==> src/rtl/crossbar_seq.sv <==
// Command sequencer for the 8x8 ReRAM crossbar MAC array.
// Turns WRITE/FORM/MAC/CLEAR commands into timed bitline/wordline/selectline
// pulses, samples the array's row-OR output and returns MAC results on a
// valid/ready response channel. All line outputs are registered.
// Optional write-verify with retries: define CROSSBAR_SEQ_VERIFY_EN.
module crossbar_seq #(
  parameter int unsigned PULSE_CYCLES = 4,
  parameter int unsigned SAMPLE_LAT   = 2
`ifdef CROSSBAR_SEQ_VERIFY_EN
  ,
  parameter int unsigned MAX_RETRY    = 3
`endif
) (
  input  logic       clk_i,
  input  logic       rst_i,
  input  logic       cmd_valid_i,
  output logic       cmd_ready_o,
  input  logic [1:0] cmd_op_i,
  input  logic [2:0] cmd_row_i,
  input  logic [7:0] cmd_data_i,
  output logic       rsp_valid_o,
  input  logic       rsp_ready_i,
  output logic [7:0] rsp_data_o,
  output logic       rsp_err_o,
  output logic       busy_o,
  output logic [7:0] xb_bitline_o,
  output logic [7:0] xb_wordline_o,
  output logic [7:0] xb_selectline_o,
  output logic       xb_wenable_o,
  output logic       xb_form_o,
  output logic       xb_mac_o,
  input  logic [7:0] xb_out_i
);

  localparam int unsigned CntMax = (PULSE_CYCLES > SAMPLE_LAT) ? PULSE_CYCLES : SAMPLE_LAT;
  localparam int unsigned CntW   = $clog2(CntMax + 1);

  typedef enum logic [2:0] {StIdle, StSet, StReset, StRead, StWait, StResp} state_e;
  typedef enum logic [1:0] {OpWrite = 2'b00, OpForm = 2'b01, OpMac = 2'b10, OpClear = 2'b11} op_e;

  function automatic logic [7:0] onehot8(input logic [2:0] idx);
    onehot8 = 8'h01 << idx;
  endfunction

  state_e          state_q, state_d;
  op_e             op_q, op_d;
  logic [2:0]      row_q, row_d;
  logic [7:0]      data_q, data_d;
  logic [CntW-1:0] cnt_q, cnt_d;
  logic            rsp_valid_q, rsp_valid_d;
  logic [7:0]      rsp_data_q, rsp_data_d;
  logic            cmd_ready_q, cmd_ready_d;
  logic            busy_q, busy_d;
  logic [7:0]      bl_q, bl_d, wl_q, wl_d, sl_q, sl_d;
  logic            wen_q, wen_d, form_q, form_d, mac_q, mac_d;

`ifdef CROSSBAR_SEQ_VERIFY_EN
  localparam int unsigned RetryW = $clog2(MAX_RETRY + 1);

  logic [RetryW-1:0] retry_q, retry_d;
  logic              rsp_err_q, rsp_err_d;
  logic              mismatch;

  // Read-back of the written row must agree with whether any column was set.
  assign mismatch  = xb_out_i[row_q] != (|data_q);
  assign rsp_err_o = rsp_err_q;
`else
  assign rsp_err_o = 1'b0;
`endif

  // Next-state logic: sequencing, pulse/latency counters and response capture.
  always_comb begin
    state_d     = state_q;
    op_d        = op_q;
    row_d       = row_q;
    data_d      = data_q;
    cnt_d       = cnt_q;
    rsp_valid_d = rsp_valid_q;
    rsp_data_d  = rsp_data_q;
`ifdef CROSSBAR_SEQ_VERIFY_EN
    retry_d     = retry_q;
    rsp_err_d   = rsp_err_q;
`endif
    unique case (state_q)
      StIdle: begin
        if (cmd_valid_i && cmd_ready_q) begin
          op_d   = op_e'(cmd_op_i);
          row_d  = cmd_row_i;
          data_d = cmd_data_i;
`ifdef CROSSBAR_SEQ_VERIFY_EN
          retry_d = '0;
`endif
          unique case (op_e'(cmd_op_i))
            OpWrite, OpForm: begin
              state_d = StSet;
              cnt_d   = CntW'(PULSE_CYCLES - 1);
            end
            OpMac:   state_d = StRead;
            OpClear: begin
              state_d = StReset;
              cnt_d   = CntW'(PULSE_CYCLES - 1);
            end
            default: state_d = StIdle;
          endcase
        end
      end
      StSet: begin
        if (cnt_q == '0) begin
          if (op_q == OpForm) begin
            state_d = StIdle;
          end else begin
            state_d = StReset;
            cnt_d   = CntW'(PULSE_CYCLES - 1);
          end
        end else begin
          cnt_d = cnt_q - CntW'(1);
        end
      end
      StReset: begin
        if (cnt_q == '0) begin
`ifdef CROSSBAR_SEQ_VERIFY_EN
          state_d = (op_q == OpWrite) ? StRead : StIdle;
`else
          state_d = StIdle;
`endif
        end else begin
          cnt_d = cnt_q - CntW'(1);
        end
      end
      StRead: begin
        state_d = StWait;
        cnt_d   = CntW'(SAMPLE_LAT);
      end
      StWait: begin
        if (cnt_q == '0) begin
`ifdef CROSSBAR_SEQ_VERIFY_EN
          if (op_q == OpMac) begin
            state_d     = StResp;
            rsp_valid_d = 1'b1;
            rsp_data_d  = xb_out_i;
            rsp_err_d   = 1'b0;
          end else if (mismatch && (retry_q < RetryW'(MAX_RETRY))) begin
            retry_d = retry_q + RetryW'(1);
            state_d = StSet;
            cnt_d   = CntW'(PULSE_CYCLES - 1);
          end else begin
            state_d     = StResp;
            rsp_valid_d = 1'b1;
            rsp_data_d  = 8'h00;
            rsp_err_d   = mismatch;
          end
`else
          state_d     = StResp;
          rsp_valid_d = 1'b1;
          rsp_data_d  = xb_out_i;
`endif
        end else begin
          cnt_d = cnt_q - CntW'(1);
        end
      end
      StResp: begin
        if (rsp_ready_i) begin
          state_d     = StIdle;
          rsp_valid_d = 1'b0;
          rsp_data_d  = 8'h00;
`ifdef CROSSBAR_SEQ_VERIFY_EN
          rsp_err_d   = 1'b0;
`endif
        end
      end
      default: state_d = StIdle;
    endcase
  end

  // Line and handshake outputs decoded from the next state so they register in step with it.
  always_comb begin
    bl_d        = 8'h00;
    wl_d        = 8'h00;
    sl_d        = 8'h00;
    wen_d       = 1'b0;
    form_d      = 1'b0;
    mac_d       = 1'b0;
    cmd_ready_d = (state_d == StIdle);
    busy_d      = (state_d != StIdle);
    unique case (state_d)
      StSet: begin
        wl_d   = onehot8(row_d);
        bl_d   = data_d;
        wen_d  = 1'b1;
        form_d = (op_d == OpForm);
      end
      StReset: begin
        wen_d = 1'b1;
        if (op_d == OpClear) begin
          wl_d = 8'hFF;
          sl_d = 8'hFF;
        end else begin
          wl_d = onehot8(row_d);
          sl_d = ~data_d;
        end
      end
      StRead, StWait: begin
        mac_d = 1'b1;
        wl_d  = (op_d == OpMac) ? data_d : onehot8(row_d);
      end
      default: ;
    endcase
  end

  // State and registered outputs; reset drops every line asynchronously.
  always_ff @(posedge clk_i or posedge rst_i) begin
    if (rst_i) begin
      state_q     <= StIdle;
      op_q        <= OpWrite;
      row_q       <= '0;
      data_q      <= '0;
      cnt_q       <= '0;
      rsp_valid_q <= 1'b0;
      rsp_data_q  <= '0;
      cmd_ready_q <= 1'b0;
      busy_q      <= 1'b0;
      bl_q        <= '0;
      wl_q        <= '0;
      sl_q        <= '0;
      wen_q       <= 1'b0;
      form_q      <= 1'b0;
      mac_q       <= 1'b0;
`ifdef CROSSBAR_SEQ_VERIFY_EN
      retry_q     <= '0;
      rsp_err_q   <= 1'b0;
`endif
    end else begin
      state_q     <= state_d;
      op_q        <= op_d;
      row_q       <= row_d;
      data_q      <= data_d;
      cnt_q       <= cnt_d;
      rsp_valid_q <= rsp_valid_d;
      rsp_data_q  <= rsp_data_d;
      cmd_ready_q <= cmd_ready_d;
      busy_q      <= busy_d;
      bl_q        <= bl_d;
      wl_q        <= wl_d;
      sl_q        <= sl_d;
      wen_q       <= wen_d;
      form_q      <= form_d;
      mac_q       <= mac_d;
`ifdef CROSSBAR_SEQ_VERIFY_EN
      retry_q     <= retry_d;
      rsp_err_q   <= rsp_err_d;
`endif
    end
  end

  assign cmd_ready_o     = cmd_ready_q;
  assign rsp_valid_o     = rsp_valid_q;
  assign rsp_data_o      = rsp_data_q;
  assign busy_o          = busy_q;
  assign xb_bitline_o    = bl_q;
  assign xb_wordline_o   = wl_q;
  assign xb_selectline_o = sl_q;
  assign xb_wenable_o    = wen_q;
  assign xb_form_o       = form_q;
  assign xb_mac_o        = mac_q;

endmodule
==> config.mk <==
export PLATFORM = ihp-sg13g2
export DESIGN_NAME = crossbar_seq
export DESIGN_NICKNAME = d
export VERILOG_FILES = /design/src/rtl/crossbar_seq.sv
export SDC_FILE = /design/constraint.sdc
export NUM_CORES = 1
export LEC_CHECK = 0
export BUFFER_PORTS_ARGS = -buffer_cell sg13g2_buf_4
export CAP_MARGIN = 0
export CORE_MARGIN = 35
export CORE_UTILIZATION = 48
export DETAILED_ROUTE_END_ITERATION = 16
export GPL_TIMING_DRIVEN = 0
export PLACE_DENSITY = 0.79
export SYNTH_ARGS = -nofsm -noshare
export SYNTH_HDL_FRONTEND = slang
export SYNTH_SLANG_ARGS = --single-unit
==> constraint.sdc <==
create_clock -name clk_i -period 1.2 [get_ports clk_i]
set_input_delay 0.06 -clock clk_i [delete_from_list [all_inputs] [get_ports clk_i]]
set_output_delay 0.06 -clock clk_i [all_outputs]
set_load 0.005 [all_outputs]
==> results of run 1 <==
## registers in the layout, indices dropped and copies added (netlist names)
signal           cells
data_q               8
rsp_data_o           8
xb_bitline_o         8
xb_selectline_o      8
xb_wordline_o        8
cnt_q                3
row_q                3
state_q              3
op_q                 2
busy_o               1
cmd_ready_o          1
rsp_valid_o          1
xb_form_o            1
xb_mac_o             1
xb_wenable_o         1
## cells in the final DEF (no fill, tap or decap), types with 2 or more instances in the layout
cell	netlist	final
nor2b_1	6	6
o21ai_1	24	24
nor4_1	6	2
a221oi_1	2	2
nand2_2	1	2
nor2_2	0	4
a21oi_1	21	7
inv_1	22	27
buf_4	2	66
nor3_1	3	2
mux2_2	1	9
nand3_1	18	18
buf_8	2	32
a22oi_1	3	3
mux2_1	12	4
dfrbpq_1	57	52
or2_1	3	3
nor4_2	0	4
inv_2	1	3
nand2b_1	3	2
nand3b_1	3	3
buf_16	0	4
nand2_1	15	14
buf_2	4	10
or3_1	2	2
dfrbpq_2	0	5
and2_1	10	9
dlygate4sd3_1	0	19
nor3_2	3	4
buf_1	4	48
nor2_1	10	6
a21oi_2	1	15
a21o_1	2	2
## through the flow
| step | utilization (%) | instance area (um2) |
|---|---|---|
| floorplan | - | 4680 |
| global placement | 60.3 | 5580 |
| detailed placement | 61.8 | 5720 |
| CTS | 75.7 | 7010 |
| global route | 79.4 | 7350 |
| finish | 79.4 | 7350 |
## worst max-delay path, stage by stage (launching register included)
cell	delay (ns)
dfrbpq_2	0.22
buf_8	0.09
buf_8	0.08
nor3_2	0.05
buf_2	0.09
a221oi_1	0.16
buf_4	0.16
buf_2	0.08
nand2_2	0.09
buf_8	0.10
buf_4	0.09
a21oi_2	0.07
## per-layer routing
layer   part of all wire [%]  wire length, um  GRT usage [%]
Metal2                    53             7660           15.7
Metal3                    38             5490           8.50
Metal4                   7.9             1130          0.417
Metal5                  0.47               67              0
## cell families after synthesis
logic type	after synthesis	share of synthesized area (%)
AO/OA/AOI/OAI	53	11.0
XOR/XNOR	1	0.313
flip-flops	57	60.3
other	1	0.157
buffers and inverters	35	5.80
multiplexers	13	5.13
AND/OR/NAND/NOR	86	17.3
## worst max path at each step
stage | from | endpoint | slack [ns] | cells past startpoint
floorplan | state_q[2]$_DFF_PP0_ | xb_wordline_o[0]$_DFF_PP0_ | -0.02 | 7
global placement | state_q[2]$_DFF_PP0_ | xb_wordline_o[4]$_DFF_PP0_ | -0.18 | 7
detailed placement | state_q[0]$_DFF_PP0_ | xb_wordline_o[5]$_DFF_PP0_ | -0.79 | 10
CTS | state_q[2]$_DFF_PP0_ | xb_wordline_o[5]$_DFF_PP0_ | -0.12 | 8
global route | op_q[0]$_DFF_PP0_ | xb_wordline_o[4]$_DFF_PP0_ | -0.28 | 7
finish | state_q[0]$_DFF_PP0_ | xb_selectline_o[3]$_DFF_PP0_ | -0.20 | 11
## final cells by class
type | count | area (um2)
sequential | 57 | 2800
timing repair buffer | 154 | 2100
multi-input combinational | 153 | 1730
tie | 1 | 7.26
clock inverter | 7 | 38.1
clock buffer | 17 | 392
inverter | 23 | 131
buffer | 8 | 154
fill | 308 | 1900
## power breakdown
| part | internal (mW) | total, mW | switching, mW |
|---|---|---|---|
| registers | 3.73 | 4.01 | 0.286 |
| clock network | 1.02 | 1.62 | 0.595 |
| logic | 2.18 | 4.10 | 1.92 |
| total | 6.93 | 9.73 | 2.80 |
## what timing repair did
action                                  CTS  global route
hold buffers                             17             2
setup buffers                            28            31
pin swaps                                20            28
endpoints found under the setup margin   51            43
endpoints found under the hold margin    18             2
resized for setup                        64            34
==> Flow_metrics.wiki, run 1 <==
{| class="wikitable"
! Metric !! Value
|-
| Final period demand of the worst path || 1.40 ns
|-
| Number of cell instances on the worst register-to-register path || 11
|-
| Nets || 440
|-
| Register area share after synthesis || just over 60%
|-
| I/O Buffers || 62
|-
| Placeable Area || between 9000 and 10,000 um2
|-
| Cell accounting for the most synthesized area || dfrbpq_1
|-
| Final antenna-violating net count || 0
|-
| Period utilization || 117%
|-
| Number of max-cap violations || 0
|-
| Most instantiated cells after synthesis || dfrbpq_1, o21ai_1, inv_1
|-
| Run status || finished with violations
|-
| Overall Power || 9.73 mW
|-
| # IOs || 64
|-
| Number of flip-flops and latches in the synthesized netlist || 57
|-
| Fraction of final layout cells with drive strength greater than 1 || 38.3%
|-
| Setup Crit Path Kind || flip-flop to flip-flop
|-
| Sum of overflow across all layers after global routing || 0
|-
| Worst Slack Setup Final || -0.200 ns
|-
| TritonCTS clock tree || built
|-
| Total of endpoints with negative setup slack in the final report || 37
|-
| N_diodes || 0
|-
| Vias after detailed routing || between 2,000 and 3,000
|-
| Die outline height || 168 um
|-
| Post-Place Worst Slack || -0.793 ns
|-
| Violated checks || max-fanout violations, negative setup slack
|-
| Post-route DRC violation count || 0
|-
| Horizontal die dimension || between 150 and 200 um
|-
| Starting density of the core || 50.0%
|-
| WP data arrival || 1.60 ns
|-
| Worst hold slack || 0.0281 ns
|-
| Rows || 25
|-
| Total routing usage reported by global routing || 5.94%
|-
| Number of buffers on the longest clock path || 2
|-
| Clock slew seen by the registers of the worst setup and hold paths || 0.03 ns
|-
| R2R Setup Slk || -0.20 ns
|-
| Maximum fanout encountered on the critical timing path || 8
|-
| Total Die Area || 28,300 um2
|-
| Max-slew headroom || 89.0%
|-
| Dpl hpwl || 8.11 mm
|-
| Total count of max-transition violations in the final report || 0
|-
| Clock skew after layout || 0.00366 ns
|-
| Final count of hold timing violations || 0
|-
| Post-synthesis net count || 271
|-
| Synth Cell Area || approximately 4600 um2
|-
| Cell count after placement || 328
|-
| Cell at the root of the clock tree || buf_4
|-
| Clock network latency to the later pin of the worst-skew pair || 0.33 ns
|-
| Fmax || between 700 and 800 MHz
|-
| Yosys warning count || 1
|-
| Antenna violations before repair || 0
|-
| Worst Tran Pin Value || 0.276 ns
|-
| Startpoint of the most critical register-to-register path || state_q[0]$_DFF_PP0_
|-
| HP Class || input port to asynchronous set/reset pin
|-
| Largest voltage drop on the vdd net || approximately 11 mV
|-
| Sum of routed wire length over all layers || around 14 mm
|-
| Yosys cell types || 32
|-
| Static leakage || 208 nW
|-
| Final TNS setup || -3.93 ns
|-
| WL per Instance || 34.2 um
|-
| Max-fanout violation count || 1
|-
| Unrepaired setup endpoints after global routing || true
|-
| First drt pass iteration count || 4
|-
| Number of instances in the synthesized netlist || between 200 and 250
|-
| Vias per cell || 6.42
|-
| Placer congestion estimate || 0.504
|-
| Post-route insts no fill || 420
|-
| Tap cells || 0
|-
| Power per unit of standard cell area || 1320 nW/um2
|-
| Most frequent cell after synthesis || dfrbpq_1
|-
| Max H-tree Level || 4
|-
| Crit path launch type || flip-flop
|-
| Crit path capture type || flip-flop
|-
| Clock Sinks || 57
|-
| DR iter-0 viols || between 200 and 250
|-
| Cell types with the largest area share after synthesis || dfrbpq_1, mux2_1, o21ai_1, a21oi_1, nand3_1
|-
| Maximum number of pins on one net before global-route repair || 17
|-
| Via count of the first global-routing pass || 2,440
|-
| Required time reported for the critical path endpoint || 1.40 ns
|-
| Mean Syn Cell Area || 18.8 um2
|-
| Critical register-to-register path endpoint || xb_selectline_o[3]$_DFF_PP0_
|-
| Post-synthesis to final-layout area growth || 58.7%
|-
| Number of buffers inserted during clock tree synthesis || 17
|-
| Synth Flop Type || dfrbpq_1
|-
| Area share of the largest cell type after synthesis || 60.3%
|-
| Global-route wire length before repair || 18.3 mm
|}
Power figures use the tool's default switching activity.
==> run 2: changes to the inputs <==
==> constraint.sdc (replaced) <==
create_clock -name clk_i -period 1.2 [get_ports clk_i]
set_input_delay 0.12 -clock clk_i [delete_from_list [all_inputs] [get_ports clk_i]]
set_output_delay 0.12 -clock clk_i [all_outputs]
set_load 0.005 [all_outputs]
==> run 2 against run 1 <==
  * The flow still finishes with violations (max-fanout violations, negative setup slack)
  * Power decreased by 1.1%
  * Highest routed layer unchanged
  * Clock skew increased by 0.0032 ns
  * Register-to-register slack got worse by 0.07 ns
  * Die area unchanged
  * Combinational power decreased by 2%
  * First-iteration DRC count decreased by 13%
  * Via count decreased by 4.1%
  * Maximum frequency decreased by 5.0%
  * Sequential power about the same
  * Non-clock buffer count decreased by 14
  * Sequential share of layout area increased by 0.98 points
  * Critical path type unchanged
  * Final cell count decreased by 3.3%
==> Flow_metrics.wiki, run 2 (synthesis results as in run 1) <==
{| class="wikitable"
! Metric !! Value
|-
| Setup Crit Path Kind || flip-flop to flip-flop
|-
| Cell at the root of the clock tree || buf_4
|-
| Run status || finished with violations
|-
| Sum of overflow across all layers after global routing || 0
|-
| Number of max-cap violations || 0
|-
| WP data arrival || 1.68 ns
|-
| # IOs || 64
|-
| HP Class || input port to flip-flop
|-
| Dpl hpwl || 8.11 mm
|-
| Worst hold slack || roughly 0.041 ns
|-
| Fraction of final layout cells with drive strength greater than 1 || 38.7%
|-
| Period utilization || 123%
|-
| Violated checks || max-fanout violations, negative setup slack
|-
| Total of endpoints with negative setup slack in the final report || 32
|-
| Post-synthesis to final-layout area growth || 54.7%
|-
| Rows || 25
|-
| Post-route core utilization || 77.4%
|-
| Required time reported for the critical path endpoint || approximately 1.4 ns
|-
| Largest voltage drop on the vdd net || about 16 mV
|-
| Most common cell after layout, fill and taps aside || buf_4
|-
| Static leakage || 217 nW
|-
| Via count of the first global-routing pass || approximately 2,400
|-
| Standard cell with the maximum stage delay on the critical path || mux2_2
|-
| Final antenna-violating net count || 0
|-
| Unrepaired setup endpoints after global routing || true
|-
| Post-route DRC violation count || 0
|-
| Overall Power || 9.62 mW
|-
| WL per Instance || 33.3 um
|-
| Final TNS setup || -4.61 ns
|-
| Max-slew headroom || 88.9%
|-
| Clock slew seen by the registers of the worst setup and hold paths || ~0.03 ns
|-
| Power per unit of standard cell area || ~1300 nW/um2
|-
| Tap cells || 0
|-
| Series of cell instances along the critical path || buf_1 -> nor4_2 -> nor3_2 -> a221oi_1 -> buf_4 -> mux2_2 -> a21oi_2 -> o21ai_1
|-
| Maximum fanout encountered on the critical timing path || 7
|-
| Crit path launch type || flip-flop
|-
| Maximum number of pins on one net before global-route repair || 17
|-
| Fmax || about 680 MHz
|-
| Placer congestion estimate || roughly 0.50
|-
| Final period demand of the worst path || 1.47 ns
|-
| DR iter-0 viols || 209
|-
| Starting density of the core || 50.0%
|-
| Number of buffers inserted during clock tree synthesis || 17
|-
| Total Die Area || between 20,000 and 30,000 um2
|-
| Worst Tran Pin Value || ~0.28 ns
|-
| Sum of routed wire length over all layers || 13.5 mm
|-
| Worst Slack Setup Final || -0.274 ns
|-
| Vias after detailed routing || 2,587
|-
| Clock Sinks || 57
|-
| Crit path capture type || flip-flop
|-
| Post-route insts no fill || 406
|-
| Placeable Area || 9250 um2
|-
| Number of buffers on the longest clock path || 2
|-
| First drt pass iteration count || 4
|-
| Vias per cell || around 6.4
|-
| Total count of max-transition violations in the final report || 0
|-
| Clock network latency to the later pin of the worst-skew pair || 0.33 ns
|-
| Most frequent cells in the layout || buf_4, dfrbpq_1, buf_1, buf_8, inv_1
|-
| TritonCTS clock tree || built
|-
| Die outline height || 168 um
|-
| Max H-tree Level || 4
|-
| N_diodes || 0
|-
| Critical path's largest stage delay || between 0.2 and 0.3 ns
|-
| Final count of hold timing violations || 0
|-
| Nets || 426
|-
| Global-route wire length before repair || 17.7 mm
|-
| Max-fanout violation count || 1
|-
| Clock skew after layout || 0.00689 ns
|-
| Horizontal die dimension || roughly 170 um
|-
| Cell count after placement || 328
|-
| Total routing usage reported by global routing || approximately 5.7%
|-
| Antenna violations before repair || 0
|-
| I/O Buffers || 62
|}
-- run 2: cell count changes in the layout (fill, tap and decap cells not counted), sizes merged --
cell and delta:
dlygate4sd3 -10, buf -4
-- run 2: power by group --
part,switching [mW],internal (mW)
registers,0.268,3.73
clock network,0.602,1.02
logic,1.83,2.17
total,2.70,6.92
-- run 2: timing repair --
| action | CTS | global route |
|---|---|---|
| resized for setup | 64 | 27 |
| hold buffers | 9 | 0 |
| setup buffers | 28 | 25 |
| endpoints found under the hold margin | 9 | 0 |
| pin swaps | 20 | 22 |
| setup endpoints to repair | 51 | 44 |
-- run 2: area by class of cell --
| cell class | count | area (um2) |
|---|---|---|
| clock inverter | 7 | 38.1 |
| sequential | 57 | 2800 |
| inverter | 23 | 131 |
| multi-input combinational | 153 | 1720 |
| clock buffer | 17 | 392 |
| tie | 1 | 7.26 |
| fill | 317 | 2090 |
| buffer | 8 | 138 |
| timing repair buffer | 140 | 1940 |
-- run 2: stage by stage --
stage / worst slack (ns) / instance area [um2]
6_report: -0.274 / 7170
5_1_grt: -0.315 / 7170
4_1_cts: -0.121 / 6870
3_5_place_dp: -0.793 / 5720
3_3_place_gp: -0.176 / 5580
2_1_floorplan: -0.0197 / 4680
-- run 2: final timing paths --
| check | from | end | slack, ns | depth (start not counted) |
|---|---|---|---|---|
| max reg2reg | state_q[2]$_DFF_PP0_ | xb_wordline_o[4]$_DFF_PP0_ | -0.27 | 8 |
| max | state_q[2]$_DFF_PP0_ | xb_wordline_o[4]$_DFF_PP0_ | -0.27 | 8 |
| min reg2reg | rsp_data_o[0]$_DFFE_PP0P_ | rsp_data_o[0]$_DFFE_PP0P_ | 0.29 | 2 |
| min | cmd_row_i[0] | row_q[0]$_DFF_PP0_ | 0.04 | 3 |
| min in group asynchronous | rst_i | xb_wenable_o$_DFF_PP0_ | 0.08 | 3 |
| max in group asynchronous | rst_i | xb_wordline_o[7]$_DFF_PP0_ | 0.35 | 6 |
-- run 2: critical path: cells and delay by family (launching register included) --
family | cells | cell delay, ns
buffers and inverters | 2 | 0.29
muxes | 1 | 0.26
AOI/OAI and AO/OA | 3 | 0.30
and+or+nand+nor | 2 | 0.26
DFF | 1 | 0.22
-- run 2: routing by layer --
layer   vias to the layer above  global-route usage [%]  routed length [um]
Metal2                     1223                    14.9                6940
Metal4                        4                   0.139                1140
Metal5                        -                       0                  14
Metal1                     1209                       -                   -
Metal3                      151                    8.47                5400
==> run 3: changes to the inputs <==
--- a/config.mk
+++ b/config.mk
@@ -8,10 +8,10 @@
 export BUFFER_PORTS_ARGS = -buffer_cell sg13g2_buf_4
 export CAP_MARGIN = 0
 export CORE_MARGIN = 35
-export CORE_UTILIZATION = 48
+export CORE_UTILIZATION = 35
 export DETAILED_ROUTE_END_ITERATION = 16
 export GPL_TIMING_DRIVEN = 0
-export PLACE_DENSITY = 0.79
+export PLACE_DENSITY = 0.61
 export SYNTH_ARGS = -nofsm -noshare
 export SYNTH_HDL_FRONTEND = slang
 export SYNTH_SLANG_ARGS = --single-unit
==> run 3 against run 2 <==
  * The flow still finishes with violations (max-fanout violations, negative setup slack)
  * Final cell count up 2.5%
  * First-iteration DRC count down 54%
  * Clock skew down 0.0010 ns
  * Sequential cell count unchanged
  * Die area up 21%
  * Maximum frequency up 11%
  * Routed wire length down 16%
  * Worst setup slack better by 0.14 ns
  * Sequential power down 1%
  * Core utilization down 21 points
  * Sequential share of layout area about the same
  * Largest power group unchanged
==> Flow_metrics.wiki, run 3 (synthesis results as in run 1) <==
{| class="wikitable"
! Metric !! Value
|-
| Run status || finished with violations
|-
| Violated checks || max-fanout violations, negative setup slack
|-
| Setup Crit Path Kind || flip-flop to flip-flop
|-
| Required time reported for the critical path endpoint || 1.41 ns
|-
| Starting density of the core || a little under two fifths
|-
| HP Class || input port to flip-flop
|-
| HP Start || cmd_data_i[4]
|-
| Cell count after placement || between 300 and 400
|-
| Nets || 428
|-
| Crit path launch type || flip-flop
|-
| Worst Slack Setup Final || -0.131 ns
|-
| Global-route wire length before repair || around 18 mm
|-
| Vias per cell || 5.50
|-
| R2R Setup Slk || -0.13 ns
|-
| Final period demand of the worst path || 1.33 ns
|-
| Dpl hpwl || between 8 and 9 mm
|-
| Placer congestion estimate || a little over 0.5
|-
| Number of cell instances on the worst register-to-register path || 9
|-
| Total of endpoints with negative setup slack in the final report || 23
|-
| Design Area, Final || between 7000 and 8000 um2
|-
| Max-slew headroom || between 90% and 100%
|-
| WP data arrival || ~1.5 ns
|-
| Antenna violations before repair || 0
|-
| Sum of overflow across all layers after global routing || 0
|-
| WHS Endpoint || data_q[4]$_DFF_PP0_
|-
| Most common cell after layout, fill and taps aside || buf_4
|-
| Clock Sinks || 57
|-
| Critical Path Start || state_q[1]$_DFF_PP0_
|-
| Post-route insts no fill || 416
|-
| Via count of the first global-routing pass || 2,522
|-
| N_diodes || 0
|-
| Most frequent cells in the layout || buf_4, buf_1, dfrbpq_1, buf_8, inv_1
|-
| Final TNS setup || -1.84 ns
|-
| Largest voltage drop on the vdd net || 17.8 mV
|-
| Hold depth || 2
|-
| Total routing usage reported by global routing || 4.64%
|-
| First drt pass iteration count || 4
|-
| Maximum fanout encountered on the critical timing path || 8
|-
| Max-fanout violation count || 1
|-
| Number of buffers inserted during clock tree synthesis || 17
|-
| Number of max-cap violations || 0
|-
| DR iter-0 viols || 96
|-
| Total count of max-transition violations in the final report || 0
|-
| Post-route DRC violation count || 0
|-
| Cell Area, Placed || 5730 um2
|-
| Number of inserted filler cells in the final layout || 664
|-
| Overall Power || 9.45 mW
|-
| Fmax || between 700 and 800 MHz
|-
| Die outline height || 185 um
|-
| Unrepaired setup endpoints after global routing || true
|-
| Number of buffers on the longest clock path || 2
|-
| Tap cells || 0
|-
| Static leakage || slightly above 400 nW
|-
| Vias after detailed routing || 2,288
|-
| Rows || 29
|-
| Max H-tree Level || 4
|-
| Horizontal die dimension || roughly 190 um
|-
| Post-synthesis to final-layout area growth || 54.5%
|-
| Fraction of final layout cells with drive strength greater than 1 || 38.2%
|-
| Final antenna-violating net count || 0
|-
| Clock slew seen by the registers of the worst setup and hold paths || 0.03 ns
|-
| Critical register-to-register path endpoint || xb_wordline_o[5]$_DFF_PP0_
|-
| Maximum number of pins on one net before global-route repair || 17
|-
| WL per Instance || roughly 27 um
|-
| # IOs || 64
|-
| Cell at the root of the clock tree || buf_4
|-
| Power per unit of standard cell area || approximately 1300 nW/um2
|-
| Final count of hold timing violations || 0
|-
| Clock skew after layout || 0.00586 ns
|-
| Sum of routed wire length over all layers || around 11 mm
|-
| I/O Buffers || 62
|-
| TritonCTS clock tree || built
|-
| Startpoint of the most critical register-to-register path || state_q[1]$_DFF_PP0_
|-
| Period utilization || 111%
|-
| Placeable Area || 12,600 um2
|-
| Total Die Area || ~34,000 um2
|-
| Clock network latency to the later pin of the worst-skew pair || 0.33 ns
|-
| Crit path capture type || flip-flop
|-
| Worst Tran Pin Value || 0.242 ns
|}
run 3: cell types whose count changed in the layout (fill, tap and decap cells not counted), moves of 2 or more:
cell | before | now
buf_1 | 46 | 59
mux2_1 | 5 | 2
mux2_2 | 8 | 11
buf_16 | 6 | 4
buf_2 | 10 | 12
nor4_1 | 3 | 1
nor4_2 | 3 | 5
run 3: critical path, stage by stage (launching register included):
cell	delay (ns)
dfrbpq_1	0.19
buf_2	0.09
buf_8	0.08
nor2_2	0.04
and2_1	0.10
a221oi_1	0.15
buf_4	0.15
mux2_2	0.26
a21oi_2	0.10
o21ai_1	0.05
run 3: layer usage:
metal	track usage [%]	vias up	wire (um)
Metal1	-	1213	-
Metal2	11.6	1040	6310
Metal3	7.37	35	4870
Metal4	0	0	203
Metal5	0	-	0
run 3: through the flow:
stage	setup WS [ns]	hold WS [ns]	utilization, %
6_report	-0.131	0.0359	56.9
5_1_grt	-0.207	0.00879	56.9
4_1_cts	-0.149	0.0237	55.8
3_5_place_dp	-0.816	0.283	45.6
3_3_place_gp	-0.208	0.279	44.4
2_1_floorplan	-0.0197	0.230	-
run 3: worst max-delay path by stage:
stage	endpoint	slack, ns	cells after the start
after global routing	xb_wordline_o[2]$_DFF_PP0_	-0.21	9
after floorplan	xb_wordline_o[0]$_DFF_PP0_	-0.02	7
after detailed placement	xb_wordline_o[5]$_DFF_PP0_	-0.82	10
after CTS	xb_wordline_o[5]$_DFF_PP0_	-0.15	11
final	xb_wordline_o[5]$_DFF_PP0_	-0.13	9
after global placement	xb_wordline_o[4]$_DFF_PP0_	-0.21	7
run 3: report_power, final:
part	switching (mW)	internal, mW
clock	0.565	1.09
sequential	0.235	3.73
combinational	1.69	2.14
total	2.49	6.96
run 3: cell type report:
type,instances,area (um2),area share (%)
clock buffer,25,450,6.29
multi-input combinational,153,1740,24.3
sequential,57,2800,39.1
buffer,8,122,1.70
tie,1,7.26,0.101
clock inverter,7,38.1,0.532
timing repair buffer,142,1870,26.1
inverter,23,131,1.83
run 3: repair_timing:
item | in CTS | in global routing
gates resized for setup | 64 | 25
pin swaps | 30 | 17
setup endpoints to repair | 53 | 40
hold endpoints to repair | 8 | 0
hold buffers | 8 | 0
setup buffers | 38 | 17
